[src/rtl/ex_operand_stage_pkg.sv]
// Shared definitions for the ID/EX operand stage: ALU opcodes, control bundle, bypass selects.
// The optional bypass network is enabled by defining BYPASS_EN.
package ex_operand_stage_pkg;

    localparam int DATA_W_DEF  = 16;
    localparam int RADDR_W_DEF = 3;
    localparam int OP_W_DEF    = 4;

    localparam logic [3:0] A_AND = 4'h0;
    localparam logic [3:0] A_OR  = 4'h1;
    localparam logic [3:0] A_XOR = 4'h2;
    localparam logic [3:0] A_ADD = 4'h3;
    localparam logic [3:0] A_SUB = 4'h4;
    localparam logic [3:0] A_SLL = 4'h5;
    localparam logic [3:0] A_SRL = 4'h6;
    localparam logic [3:0] A_SRA = 4'h7;

    // Control fields that a bubble clears; every other latched field is plain data.
    typedef struct packed {
        logic valid;
        logic regwrite;
        logic memread;
        logic memwrite;
    } ex_ctrl_t;

    localparam ex_ctrl_t BUBBLE_CTRL = '{valid: 1'b0, regwrite: 1'b0, memread: 1'b0, memwrite: 1'b0};

    typedef enum logic [1:0] {
        FWD_RF    = 2'b00,
        FWD_EXMEM = 2'b01,
        FWD_MEMWB = 2'b10
    } fwd_sel_e;

endpackage

[src/rtl/ex_operand_stage_fwd_unit.sv]
// Bypass source selection for one operand: picks EX/MEM, then MEM/WB, else the latched regfile data.
import ex_operand_stage_pkg::*;

module fwd_unit #(
    parameter int RADDR_W = 3
) (
    input  logic               en,
    input  logic [RADDR_W-1:0] rs,
    input  logic [RADDR_W-1:0] exmem_rd,
    input  logic               exmem_regwrite,
    input  logic               exmem_memread,
    input  logic [RADDR_W-1:0] memwb_rd,
    input  logic               memwb_regwrite,
    output logic [1:0]         sel
);

    // A load still in EX/MEM has no data yet, so it is never a bypass source there.
    always_comb begin
        sel = FWD_RF;
        if (!en) begin
            sel = FWD_RF;
        end else if (exmem_regwrite && !exmem_memread && (exmem_rd == rs)) begin
            sel = FWD_EXMEM;
        end else if (memwb_regwrite && (memwb_rd == rs)) begin
            sel = FWD_MEMWB;
        end else begin
            sel = FWD_RF;
        end
    end

endmodule

[src/rtl/ex_operand_stage.sv]
// ID/EX pipeline register with operand bypass and hazard stall generation feeding the ALU.
// Define BYPASS_EN for forwarding with load-use-only stalls; otherwise every RAW dependency stalls.
import ex_operand_stage_pkg::*;

module ex_operand_stage #(
    parameter int DATA_W  = DATA_W_DEF,
    parameter int RADDR_W = RADDR_W_DEF,
    parameter int OP_W    = OP_W_DEF
) (
    input  logic               clk,
    input  logic               rst,
    input  logic               id_valid_i,
    input  logic [OP_W-1:0]    id_aluop_i,
    input  logic [RADDR_W-1:0] id_rs1_i,
    input  logic [RADDR_W-1:0] id_rs2_i,
    input  logic [RADDR_W-1:0] id_rd_i,
    input  logic [DATA_W-1:0]  id_rdata1_i,
    input  logic [DATA_W-1:0]  id_rdata2_i,
    input  logic [DATA_W-1:0]  id_imm_i,
    input  logic               id_use_imm_i,
    input  logic               id_regwrite_i,
    input  logic               id_memread_i,
    input  logic               id_memwrite_i,
    input  logic [RADDR_W-1:0] exmem_rd_i,
    input  logic               exmem_regwrite_i,
    input  logic               exmem_memread_i,
    input  logic [DATA_W-1:0]  exmem_result_i,
    input  logic [RADDR_W-1:0] memwb_rd_i,
    input  logic               memwb_regwrite_i,
    input  logic [DATA_W-1:0]  memwb_data_i,
    input  logic               flush_i,
    input  logic               hold_i,
    output logic               stall_o,
    output logic               ex_valid_o,
    output logic [OP_W-1:0]    ex_aluop_o,
    output logic [DATA_W-1:0]  ex_opa_o,
    output logic [DATA_W-1:0]  ex_opb_o,
    output logic [DATA_W-1:0]  ex_stdata_o,
    output logic [RADDR_W-1:0] ex_rd_o,
    output logic               ex_regwrite_o,
    output logic               ex_memread_o,
    output logic               ex_memwrite_o
);

    ex_ctrl_t           ctrl_r;
    ex_ctrl_t           id_ctrl_s;
    logic [OP_W-1:0]    aluop_r;
    logic [RADDR_W-1:0] rs1_r;
    logic [RADDR_W-1:0] rs2_r;
    logic [RADDR_W-1:0] rd_r;
    logic [DATA_W-1:0]  rdata1_r;
    logic [DATA_W-1:0]  rdata2_r;
    logic [DATA_W-1:0]  imm_r;
    logic               use_imm_r;

    logic               rs2_used_s;
    logic               hazard_raw_s;
    logic               hazard_s;
    logic               fwd_en_s;
    logic [1:0]         sel_a_s;
    logic [1:0]         sel_b_s;
    logic [DATA_W-1:0]  opa_s;
    logic [DATA_W-1:0]  rs2_val_s;

    // Decoded controls only count when ID actually holds an instruction.
    always_comb begin
        id_ctrl_s.valid    = id_valid_i;
        id_ctrl_s.regwrite = id_regwrite_i & id_valid_i;
        id_ctrl_s.memread  = id_memread_i  & id_valid_i;
        id_ctrl_s.memwrite = id_memwrite_i & id_valid_i;
    end

    // rs2 is a real source unless the immediate replaces it; stores always read it as data.
    assign rs2_used_s = ~id_use_imm_i | id_memwrite_i;

`ifdef BYPASS_EN
    assign fwd_en_s = ctrl_r.valid;

    // Only a load in EX cannot be bypassed in time.
    always_comb begin
        hazard_raw_s = id_valid_i & ctrl_r.valid & ctrl_r.memread &
                       ((rd_r == id_rs1_i) | ((rd_r == id_rs2_i) & rs2_used_s));
        hazard_s     = hazard_raw_s & ~flush_i;
    end
`else
    logic ex_hit_s;
    logic mem_hit_s;

    assign fwd_en_s = 1'b0;

    // Without bypass, wait until the producer has reached the write-through regfile.
    always_comb begin
        ex_hit_s     = ctrl_r.valid & ctrl_r.regwrite &
                       ((rd_r == id_rs1_i) | ((rd_r == id_rs2_i) & rs2_used_s));
        mem_hit_s    = exmem_regwrite_i &
                       ((exmem_rd_i == id_rs1_i) | ((exmem_rd_i == id_rs2_i) & rs2_used_s));
        hazard_raw_s = id_valid_i & (ex_hit_s | mem_hit_s);
        hazard_s     = hazard_raw_s & ~flush_i;
    end
`endif

    assign stall_o = hazard_s | hold_i;

    // ID/EX register: flush beats hold, hold freezes, a hazard inserts a bubble.
    always_ff @(posedge clk) begin
        if (rst) begin
            ctrl_r    <= BUBBLE_CTRL;
            aluop_r   <= OP_W'(A_AND);
            rs1_r     <= {RADDR_W{1'b0}};
            rs2_r     <= {RADDR_W{1'b0}};
            rd_r      <= {RADDR_W{1'b0}};
            rdata1_r  <= {DATA_W{1'b0}};
            rdata2_r  <= {DATA_W{1'b0}};
            imm_r     <= {DATA_W{1'b0}};
            use_imm_r <= 1'b0;
        end else if (flush_i) begin
            ctrl_r <= BUBBLE_CTRL;
        end else if (hold_i) begin
            ctrl_r <= ctrl_r;
        end else if (hazard_s) begin
            ctrl_r <= BUBBLE_CTRL;
        end else begin
            ctrl_r    <= id_ctrl_s;
            aluop_r   <= id_aluop_i;
            rs1_r     <= id_rs1_i;
            rs2_r     <= id_rs2_i;
            rd_r      <= id_rd_i;
            rdata1_r  <= id_rdata1_i;
            rdata2_r  <= id_rdata2_i;
            imm_r     <= id_imm_i;
            use_imm_r <= id_use_imm_i;
        end
    end

    fwd_unit #(.RADDR_W(RADDR_W)) u_fwd_a (
        .en             (fwd_en_s),
        .rs             (rs1_r),
        .exmem_rd       (exmem_rd_i),
        .exmem_regwrite (exmem_regwrite_i),
        .exmem_memread  (exmem_memread_i),
        .memwb_rd       (memwb_rd_i),
        .memwb_regwrite (memwb_regwrite_i),
        .sel            (sel_a_s)
    );

    fwd_unit #(.RADDR_W(RADDR_W)) u_fwd_b (
        .en             (fwd_en_s),
        .rs             (rs2_r),
        .exmem_rd       (exmem_rd_i),
        .exmem_regwrite (exmem_regwrite_i),
        .exmem_memread  (exmem_memread_i),
        .memwb_rd       (memwb_rd_i),
        .memwb_regwrite (memwb_regwrite_i),
        .sel            (sel_b_s)
    );

    // Operand muxes sit after the register so forwarded values reach the ALU in the same cycle.
    always_comb begin
        opa_s     = rdata1_r;
        rs2_val_s = rdata2_r;
        case (sel_a_s)
            FWD_EXMEM: opa_s = exmem_result_i;
            FWD_MEMWB: opa_s = memwb_data_i;
            default:   opa_s = rdata1_r;
        endcase
        case (sel_b_s)
            FWD_EXMEM: rs2_val_s = exmem_result_i;
            FWD_MEMWB: rs2_val_s = memwb_data_i;
            default:   rs2_val_s = rdata2_r;
        endcase
    end

    assign ex_valid_o    = ctrl_r.valid;
    assign ex_regwrite_o = ctrl_r.regwrite;
    assign ex_memread_o  = ctrl_r.memread;
    assign ex_memwrite_o = ctrl_r.memwrite;
    assign ex_aluop_o    = aluop_r;
    assign ex_rd_o       = rd_r;
    assign ex_opa_o      = opa_s;
    assign ex_stdata_o   = rs2_val_s;
    assign ex_opb_o      = use_imm_r ? imm_r : rs2_val_s;

endmodule

[config.mk]
export PLATFORM = ihp-sg13g2
export DESIGN_NAME = ex_operand_stage
export DESIGN_NICKNAME = d
export VERILOG_FILES = /design/src/rtl/ex_operand_stage_pkg.sv /design/src/rtl/ex_operand_stage_fwd_unit.sv /design/src/rtl/ex_operand_stage.sv
export SDC_FILE = /design/constraint.sdc
export NUM_CORES = 1
export LEC_CHECK = 0
export BUFFER_PORTS_ARGS = -buffer_cell sg13g2_buf_2
export CAP_MARGIN = 20
export CORE_UTILIZATION = 30
export CTS_CLUSTER_DIAMETER = 200
export DETAILED_ROUTE_END_ITERATION = 10
export GPL_ROUTABILITY_DRIVEN = 0
export GPL_TIMING_DRIVEN = 0
export PLACE_DENSITY = 0.54
export SLEW_MARGIN = 30
export SYNTH_ARGS = -nofsm -noshare
export SYNTH_HDL_FRONTEND = slang
export SYNTH_HIERARCHICAL = 1
export SYNTH_SLANG_ARGS = --single-unit
[constraint.sdc]
create_clock -name clk -period 2.09 [get_ports clk]
set_input_delay 0 -clock clk [delete_from_list [all_inputs] [get_ports clk]]
set_output_delay 0 -clock clk [all_outputs]
set_load 0.01 [all_outputs]
==> impl_metrics.toml, run 1 <==
[setup_path]
path_buf_inv = 5
startpoint_type = "flip-flop"
reg2reg_from = "ex_rd_o[1]$_SDFFE_PP0P_"
reg2reg_to = "imm_r[14]$_SDFFE_PP0P_"
critPathArrivalTime_ns = 2.01
critPathSlowestCell = "dfrbpq_1"
rrSetupSlack_ns = 0.25
crit_type = "flip-flop to flip-flop"
cpPeakStageDelay_ns = 0.24
worst_path_dominant_cell_family = "buffers and inverters"
r2r_cells = 11
crit_path_end_kind = "flip-flop"
crit_chain = "xnor2_1 > nand4_1 > a21o_1 > a21oi_2 > buf_8 > buf_1 > a21o_2 > buf_16 > buf_16 > buf_1 > a21o_1"
cp_max_fo = 8
cp.required_ns = 2.27

[drt]
vias = 4538
routedWlPerCell_microns = 28.01
drc_errors = 0
dr.pass1.iters = 5
totalWireLength_microns = 23530
avgViaCountPerCell = 5.402
ant_nets = 0
drtIter0Drc = 184

[synthesis]
synth_seq_area_share_pct = 42.76
synth_area_leaders = "dfrbpq_1 43%, a21o_1 11%, nor4_1 9.2%"
yosysWarningCount = 5
synth.distinct_cells = 31
synth.top_cell.area_share_pct = 42.76
syn_area_per_cell_sq_um = 15.82
synth-seq-cells = 66
yosys.area.top_type = "dfrbpq_1"
netlist_instances = 478
synth_area_sq_um = 7562

[sta]
setup_viol = 0
drv_fanout = 1
finalSetupTns_ns = 0
fmax_mhz = 544.5
tightest_slew_ns = 0.2797
min_period_ns = 1.836
drv_slew = 0
relSlewSlack_pct = 88.84
rsz0062_at_grt = "false"
min_period_over_period_pct = 87.87
final_hold_viol_count = 0
clock_skew_ns = 0.003753

[cts]
post_cts_resized = 0
clk_pin_slew_worst_paths_ns = 0.03
cts_tree = "built"
htree_levels = 4
clkLatencyLatePin_ns = 0.30
cts_made_buffers = 17
cts_max_path_buffers = 2
cts_setup_buffers = 0
clock_sinks = 66
root_buffer = "buf_8"

[worst_hold_path]
hold_path.class = "input port to flip-flop"
hold_depth = 5
min_to = "ex_memread_o$_SDFFE_PP0N_"
min_from = "id_valid_i"

[cells_and_area]
fin_util_pct = 47.64
drive_gt1_share_pct = 24.76
final_cell_mix = "176 x buf_2, 96 x inv_1, 66 x dfrbpq_1, 66 x tiehi, 66 x dlygate4sd3_1"
insertedDiodeCount = 0
final.fill_count = 1533
area_delta_synth_final_pct = 54.65
mostFrequentLayoutCell = "buf_2"
num-nets-final = 939

[status]
violations = "max-fanout violations"
status = "complete, but fails checks"

[global_routing]
grt_pass1_vias = 4827
grt_pass1_wl_microns = 34280
grt_start_max_net_pins = 17
antenna_found_initial = 0
grt_overflow = 0
grtUsageTotal_pct = 8.361

[die]
nWellTaps = 0
die_x_microns = 193.8
ios = 171
core_sq_um = 24550
die_h_microns = 193.8
initial_core_util_pct = 30.81
die_area_sq_um = 37550
std_cell_rows = 41

[run]
cap_violations = 0

[power]
p_leak_nw = 877.3
power.density_nw_per_um2 = 342.8
power_mw = 4.009
ir_drop_mv = 4.589

[placed_design]
dp_hpwl_microns = 19510
portBuffers = 169
==> kinds of logic after synthesis <==
logic type	count (synthesis)	synth area share (%)
simple gates	126	16.37
xor+xnor	24	4.607
flops	66	42.76
compound gates	120	18.39
buf+inv	124	13.85
other cells	2	0.1920
mux	16	3.839
==> worst max-delay path by stage <==
stage | start | to | cells after the start | slack [ns]
after global routing | ex_rd_o[2]$_SDFFE_PP0P_ | imm_r[14]$_SDFFE_PP0P_ | 11 | 0.11
after floorplan | ex_rd_o[0]$_SDFFE_PP0P_ | use_imm_r$_SDFFE_PP0P_ | 9 | 0.84
final | ex_rd_o[1]$_SDFFE_PP0P_ | imm_r[14]$_SDFFE_PP0P_ | 11 | 0.25
after detailed placement | ex_rd_o[2]$_SDFFE_PP0P_ | imm_r[14]$_SDFFE_PP0P_ | 11 | 0.24
after global placement | ex_rd_o[2]$_SDFFE_PP0P_ | ex_aluop_o[2]$_SDFFE_PP0P_ | 9 | 0.74
after CTS | ex_rd_o[1]$_SDFFE_PP0P_ | imm_r[14]$_SDFFE_PP0P_ | 11 | 0.23
==> sequential cells by signal (all words and copies together), names as in the netlist, 3 cells and up <==
register / cells
rdata2_r: 16
ex_aluop_o: 4
rdata1_r: 16
ex_rd_o: 3
imm_r: 16
rs1_r: 3
rs2_r: 3
==> worst reg2reg max path, stage delays in order (launching register included) <==
cell and delay [ns]:
dfrbpq_1 0.24, xnor2_1 0.12, nand4_1 0.11, a21o_1 0.16
a21oi_2 0.09, buf_8 0.09, buf_1 0.20, a21o_2 0.19
buf_16 0.10, buf_16 0.08, buf_1 0.18, a21o_1 0.16
==> power breakdown <==
group / total, mW / switching [mW] / internal, mW
logic: 0.537 / 0.244 / 0.292
registers: 1.81 / 0.0245 / 1.79
clock network: 1.66 / 0.494 / 1.16
total: 4.01 / 0.763 / 3.25
==> per-layer routing <==
metal,part of all wire (%),global-route usage (%),vias to the layer above,routed length (microns)
Metal5,0,0,-,0
Metal4,3.1,0,0,741
Metal3,42,12.79,115,9943
Metal2,55,21.56,2071,12850
Metal1,-,-,2352,-
==> metrics by stage <==
stage / setup WS, ns / area [sq um] / hold slack, ns / cells
detailed placement: 0.2420 / 9792 / 0.1864 / 743
global route: 0.1105 / 11700 / 0.03466 / 840
CTS: 0.2270 / 11700 / 0.01595 / 840
floorplan: 0.8405 / 8056 / 0.1093 / 546
finish: 0.2535 / 11700 / 0.04815 / 840
global placement: 0.7381 / 9589 / 0.1803 / 715
==> Yosys cell counts <==
library cell	number
a22oi_1	33
xnor2_1	11
nand4_1	2
buf_1	27
nor2_2	1
and4_1	1
nand2b_2	1
a21oi_2	1
buf_8	1
tielo	1
buf_2	7
nor3_2	1
nand2b_1	2
dfrbpq_1	66
mux2_1	16
o21ai_1	17
xor2_1	13
and2_1	3
tiehi	1
or2_1	1
inv_1	82
a21o_2	1
a21oi_1	4
nor2_1	2
a21o_1	64
nor2b_1	4
buf_16	7
nand3_1	5
nor4_1	64
nor4_2	2
nand2_1	37
==> what timing repair did <==
item,in CTS,in global routing
hold endpoints to repair,65,0
hold buffers,66,0
endpoints found under the setup margin,0,0
==> cell type report <==
type	instances	area (sq um)	area share [%]
Multi-Input combinational cell	286	3268	27.94
Sequential cell	66	3233	27.65
Timing Repair Buffer	263	2814	24.06
Clock buffer	17	749.3	6.407
Buffer	42	600.6	5.135
Tie cell	70	508.0	4.344
Inverter	82	446.3	3.816
Clock inverter	14	76.20	0.6516
No activity file was read; power rests on OpenSTA's default activity.
==> run 2, diff against run 1 <==
- CORE_UTILIZATION: 30 -> 56
- PLACE_DENSITY: 0.54 -> 0.9
==> impl_metrics.toml, run 2 (synthesized netlist as in run 1, its figures left out) <==
[power]
ir_drop_mv = 4.706
p_clk_share_pct = 29.6
power.density_nw_per_um2 = 295.7
power_switching_mw = 0.6880
power_mw = 3.367
internal_power_mw = 2.679
comb_power_share_pct = 16.5
p_sw_share_pct = 20.43
p_leak_nw = 220.6
p_seq_share_pct = 53.9

[sta]
drv_fanout = 1
setup_viol = 0
finalSetupTns_ns = 0
min_period_ns = 1.867
drv_slew = 0
worst_slack_ns = 0.2226
fmax_mhz = 535.5
clock_skew_ns = 0.002449
final_hold_viol_count = 0
min_period_over_period_pct = 89.35
relSlewSlack_pct = 88.92
tightest_slew_ns = 0.2778
rsz0062_at_grt = "false"

[drt]
routedWlPerCell_microns = 29.17
dr_wl_metal4_microns = 2463
drtIter0Drc = 552
drc_errors = 0
vias = 5141
avgViaCountPerCell = 6.098
metal2_length_microns = 12520
ant_nets = 0
totalWireLength_microns = 24590
dr.pass1.iters = 7
wl_metal3_microns = 9602

[status]
violations = "max-fanout violations"
status = "complete, but fails checks"

[cts]
root_buffer = "buf_4"
cts_made_buffers = 17
clk_pin_slew_worst_paths_ns = 0.04
cts_tree = "built"
htree_levels = 4
cts_max_path_buffers = 2
clkLatencyLatePin_ns = 0.33
clock_sinks = 66

[global_routing]
grtUsageTotal_pct = 14.26
antenna_found_initial = 0
grt_pass1_vias = 4908
grt_pass1_wl_microns = 36710
grt_overflow = 0
grt_start_max_net_pins = 17

[cells_and_area]
area_delta_synth_final_pct = 50.58
insertedDiodeCount = 0
final_cell_mix = "176 x buf_2, 96 x inv_1, 69 x dlygate4sd3_1"
reg.largest.list = "imm_r x16, rdata1_r x16, rdata2_r x16"
regArea_sq_um = 3233
num-nets-final = 942
mostFrequentLayoutCell = "buf_2"
final.fill_count = 423
final_cell_area_sq_um = 11390
multi_input_area_sq_um = 3268
drive_gt1_share_pct = 24.67

[setup_path]
cp.required_ns = 2.30
cp_max_fo = 8
crit_path_end_kind = "flip-flop"
startpoint_type = "flip-flop"
critPathArrivalTime_ns = 2.08
crit_type = "flip-flop to flip-flop"

[placed_design]
portBuffers = 169
place_area_sq_um = 9792
post-place-ws_ns = 0.2880
dp_hpwl_microns = 17880

[die]
die_x_microns = 151.2
ios = 171
die_area_sq_um = 22860
std_cell_rows = 30
nWellTaps = 0
die_h_microns = 151.2
initial_core_util_pct = 57.65
core_sq_um = 13120

[run]
cap_violations = 0

[worst_hold_path]
hold_path.class = "input port to flip-flop"
run 2: changes by cell type in the layout (fill, tap and decap cells not counted):
| cell | change |
|---|---|
| buf_16 | -16 |
| buf_4 | +1 |
| dlygate4sd3_1 | +3 |
| buf_8 | +15 |
run 2: per-layer routing:
| layer | share of wire [%] | up-vias | track usage (%) |
|---|---|---|---|
| Metal1 | - | 2354 | - |
| Metal2 | 51 | 2429 | 39.21 |
| Metal3 | 39 | 356 | 19.41 |
| Metal4 | 10 | 2 | 1.049 |
| Metal5 | 0.020 | - | 0 |
run 2: critical path: stages (launching register included):
cell,delay [ns]
dfrbpq_1,0.23
xnor2_1,0.12
nand4_1,0.12
a21o_1,0.16
a21oi_2,0.09
buf_8,0.09
buf_1,0.20
a21o_2,0.19
buf_16,0.10
buf_16,0.07
buf_1,0.17
a21o_1,0.18
run 2: path summary, 6_finish.rpt:
path                                 from                       to  slack, ns  cells after the start
setup reg to reg  ex_rd_o[2]$_SDFFE_PP0P_    rs2_r[0]$_SDFFE_PP0P_       0.22                     11
hold reg to reg     imm_r[3]$_SDFFE_PP0P_    imm_r[3]$_SDFFE_PP0P_       0.31                      1
setup / recovery  ex_rd_o[2]$_SDFFE_PP0P_    rs2_r[0]$_SDFFE_PP0P_       0.22                     11
hold / removal                     hold_i  ex_rd_o[1]$_SDFFE_PP0P_        0.1                      4
run 2: repair_timing:
action,CTS,global route
hold buffers,69,0
endpoints found under the hold margin,66,0
endpoints found under the setup margin,0,0
setup buffers,0,0
resized for setup,0,0
run 2: final cells by class:
class / count / share of cell area, %
inverter: 82 / 3.920
clock inverter: 14 / 0.6692
timing repair buffer: 266 / 25.14
buffer: 42 / 5.274
tie: 70 / 4.461
clock buffer: 17 / 3.442
sequential: 66 / 28.39
multi-input combinational: 286 / 28.70
run 2: per-stage QoR:
| stage | instances | util (%) | hold slack (ns) |
|---|---|---|---|
| global placement | 715 | 73.10 | 0.1768 |
| floorplan | 546 | - | 0.1093 |
| CTS | 843 | 86.80 | 0.07087 |
| detailed placement | 743 | 74.65 | 0.1955 |
| global route | 843 | 86.80 | 0.09464 |
| finish | 843 | 86.80 | 0.09936 |
run 2: power by group through the flow:
stage	registers [mW]	logic (mW)	clock network [mW]
detailed placement	1.83	0.446	0
global route	1.82	0.592	1.06
CTS	1.81	0.528	0.993
finish	1.81	0.556	0.997
floorplan	1.82	0.245	0
global placement	1.83	0.415	0
==> run 3, diff against run 2 <==
--- a/config.mk
+++ b/config.mk
@@ -13,5 +13,5 @@
 export GPL_ROUTABILITY_DRIVEN = 0
 export GPL_TIMING_DRIVEN = 0
-export PLACE_DENSITY = 0.9
+export PLACE_DENSITY = 0.95
 export SLEW_MARGIN = 30
 export SYNTH_ARGS = -nofsm -noshare
==> constraint.sdc (replaced) <==
create_clock -name clk -period 2.09 [get_ports clk]
set_input_delay 0 -clock clk [delete_from_list [all_inputs] [get_ports clk]]
set_output_delay 0 -clock clk [all_outputs]
set_load 0.02 [all_outputs]
==> impl_metrics.toml, run 3 (synthesized netlist as in run 1, its figures left out) <==
[power]
p_leak_nw = 225.8
internal_power_mw = 2.677
p_seq_share_pct = 53.2
p_clk_share_pct = 29.5
p_sw_share_pct = 21.51
comb_power_share_pct = 17.3
power.density_nw_per_um2 = 300.8
ir_drop_mv = 5.345
power_switching_mw = 0.7336
power_mw = 3.411

[die]
die_area_sq_um = 22860
core_sq_um = 13120
initial_core_util_pct = 57.65
ios = 171
die_h_microns = 151.2
nWellTaps = 0
std_cell_rows = 30
die_x_microns = 151.2

[setup_path]
critPathArrivalTime_ns = 2.19
critPathSlowestCell = "dfrbpq_1"
path_buf_inv = 5
crit_chain = "xnor2_1 > nand4_1 > a21o_1 > a21oi_2 > buf_8 > buf_1 > a21o_2 > buf_16 > buf_16 > buf_1 > a21o_1"
cp.required_ns = 2.30
cp_max_fo = 8
startpoint_type = "flip-flop"
crit_type = "flip-flop to flip-flop"
crit_path_end_kind = "flip-flop"
cpPeakStageDelay_ns = 0.25
rrSetupSlack_ns = 0.11
worst_path_dominant_cell_family = "buffers and inverters"

[sta]
clock_skew_ns = 0.005291
finalSetupTns_ns = 0
worst_slack_ns = 0.1126
relSlewSlack_pct = 88.86
rsz0062_at_grt = "false"
min_period_over_period_pct = 94.61
final_hold_viol_count = 0
tightest_slew_ns = 0.2792
drv_fanout = 1
setup_viol = 0
min_period_ns = 1.977
fmax_mhz = 505.7
hold_slack_ns = 0.03054
drv_slew = 0

[cells_and_area]
num-nets-final = 939
final_cell_area_sq_um = 11340
insertedDiodeCount = 0
fin_util_pct = 86.43
instances_no_fill = 840
drive_gt1_share_pct = 24.76
reg.largest.list = "imm_r x16, rdata1_r x16, rdata2_r x16"
mostFrequentLayoutCell = "buf_2"
final_cell_mix = "176 x buf_2, 96 x inv_1, 66 x dfrbpq_1, 66 x tiehi, 66 x dlygate4sd3_1"
multi_input_area_sq_um = 3268
area_delta_synth_final_pct = 49.93
regArea_sq_um = 3233
final.fill_count = 410

[placed_design]
place_area_sq_um = 9792
portBuffers = 169
dp_hpwl_microns = 18180
dp_cells = 743
post-place-ws_ns = 0.2560

[cts]
clk_pin_slew_worst_paths_ns = 0.04
clock_sinks = 66
cts_max_path_buffers = 2
cts_made_buffers = 17
cts_setup_buffers = 0
htree_levels = 4
post_cts_resized = 0
clkLatencyLatePin_ns = 0.34
cts_tree = "built"
root_buffer = "buf_4"

[global_routing]
grt_use_metal2_pct = 42.62
grt_pass1_vias = 5101
grt_overflow = 0
top_usage_layer = "Metal2"
grtUsageTotal_pct = 15.22
use_metal4_pct = 2.177
grt_start_max_net_pins = 17
antenna_found_initial = 0
grt_pass1_wl_microns = 38800
grtUsagemetal3_pct = 19.32

[drt]
routedWlPerCell_microns = 30.97
ant_nets = 0
totalWireLength_microns = 26020
avgViaCountPerCell = 6.369
drtIter0Drc = 603
vias = 5350
drc_errors = 0
dr.pass1.iters = 5

[status]
status = "complete, but fails checks"
violations = "max-fanout violations"

[run]
cap_violations = 0

[worst_hold_path]
hold_path.class = "input port to flip-flop"
-- run 3: cell types whose count changed in the layout (fill, tap and decap cells not counted) --
| cell | before | now |
|---|---|---|
| dlygate4sd3_1 | 69 | 66 |
-- run 3: final cells by class --
type	instances	area share (%)
plain buffers	42	5.297
flip-flops and latches	66	28.52
repair buffers	263	24.82
clock buffers	17	3.457
clock inverters	14	0.6721
multi-input cells	286	28.82
tie cells	70	4.481
inverters	82	3.937
-- run 3: repair_timing --
action                     in CTS  in global routing
hold endpoints to repair       65                  0
hold buffers                   66                  0
setup endpoints to repair       0                  0
-- run 3: per-layer routing --
metal	vias up	wire, microns
Metal1	2342	-
Metal2	2479	12730
Metal3	505	9544
Metal4	24	3647
Metal5	-	93
-- run 3: power groups by stage --
stage	clock network (mW)	logic [mW]	registers, mW
after floorplan	0	0.269	1.82
after global placement	0	0.443	1.83
after detailed placement	0	0.476	1.83
after CTS	0.996	0.559	1.81
after global routing	1.07	0.626	1.82
final	1.01	0.589	1.82
-- run 3: final timing paths --
check | startpoint | endpoint | depth (start not counted)
worst max register to register | ex_rd_o[2]$_SDFFE_PP0P_ | imm_r[12]$_SDFFE_PP0P_ | 11
worst min register to register | rdata1_r[2]$_SDFFE_PP0P_ | rdata1_r[2]$_SDFFE_PP0P_ | 1
worst min-delay path | id_valid_i | ex_regwrite_o$_SDFFE_PP0N_ | 5
worst max-delay path | ex_rd_o[2]$_SDFFE_PP0P_ | imm_r[12]$_SDFFE_PP0P_ | 11
-- run 3: worst min-delay path: stages --
cell     delay (ns)
buf_2          0.06
inv_1          0.06
nor2_1         0.08
nand3_1        0.06
a21oi_1        0.05
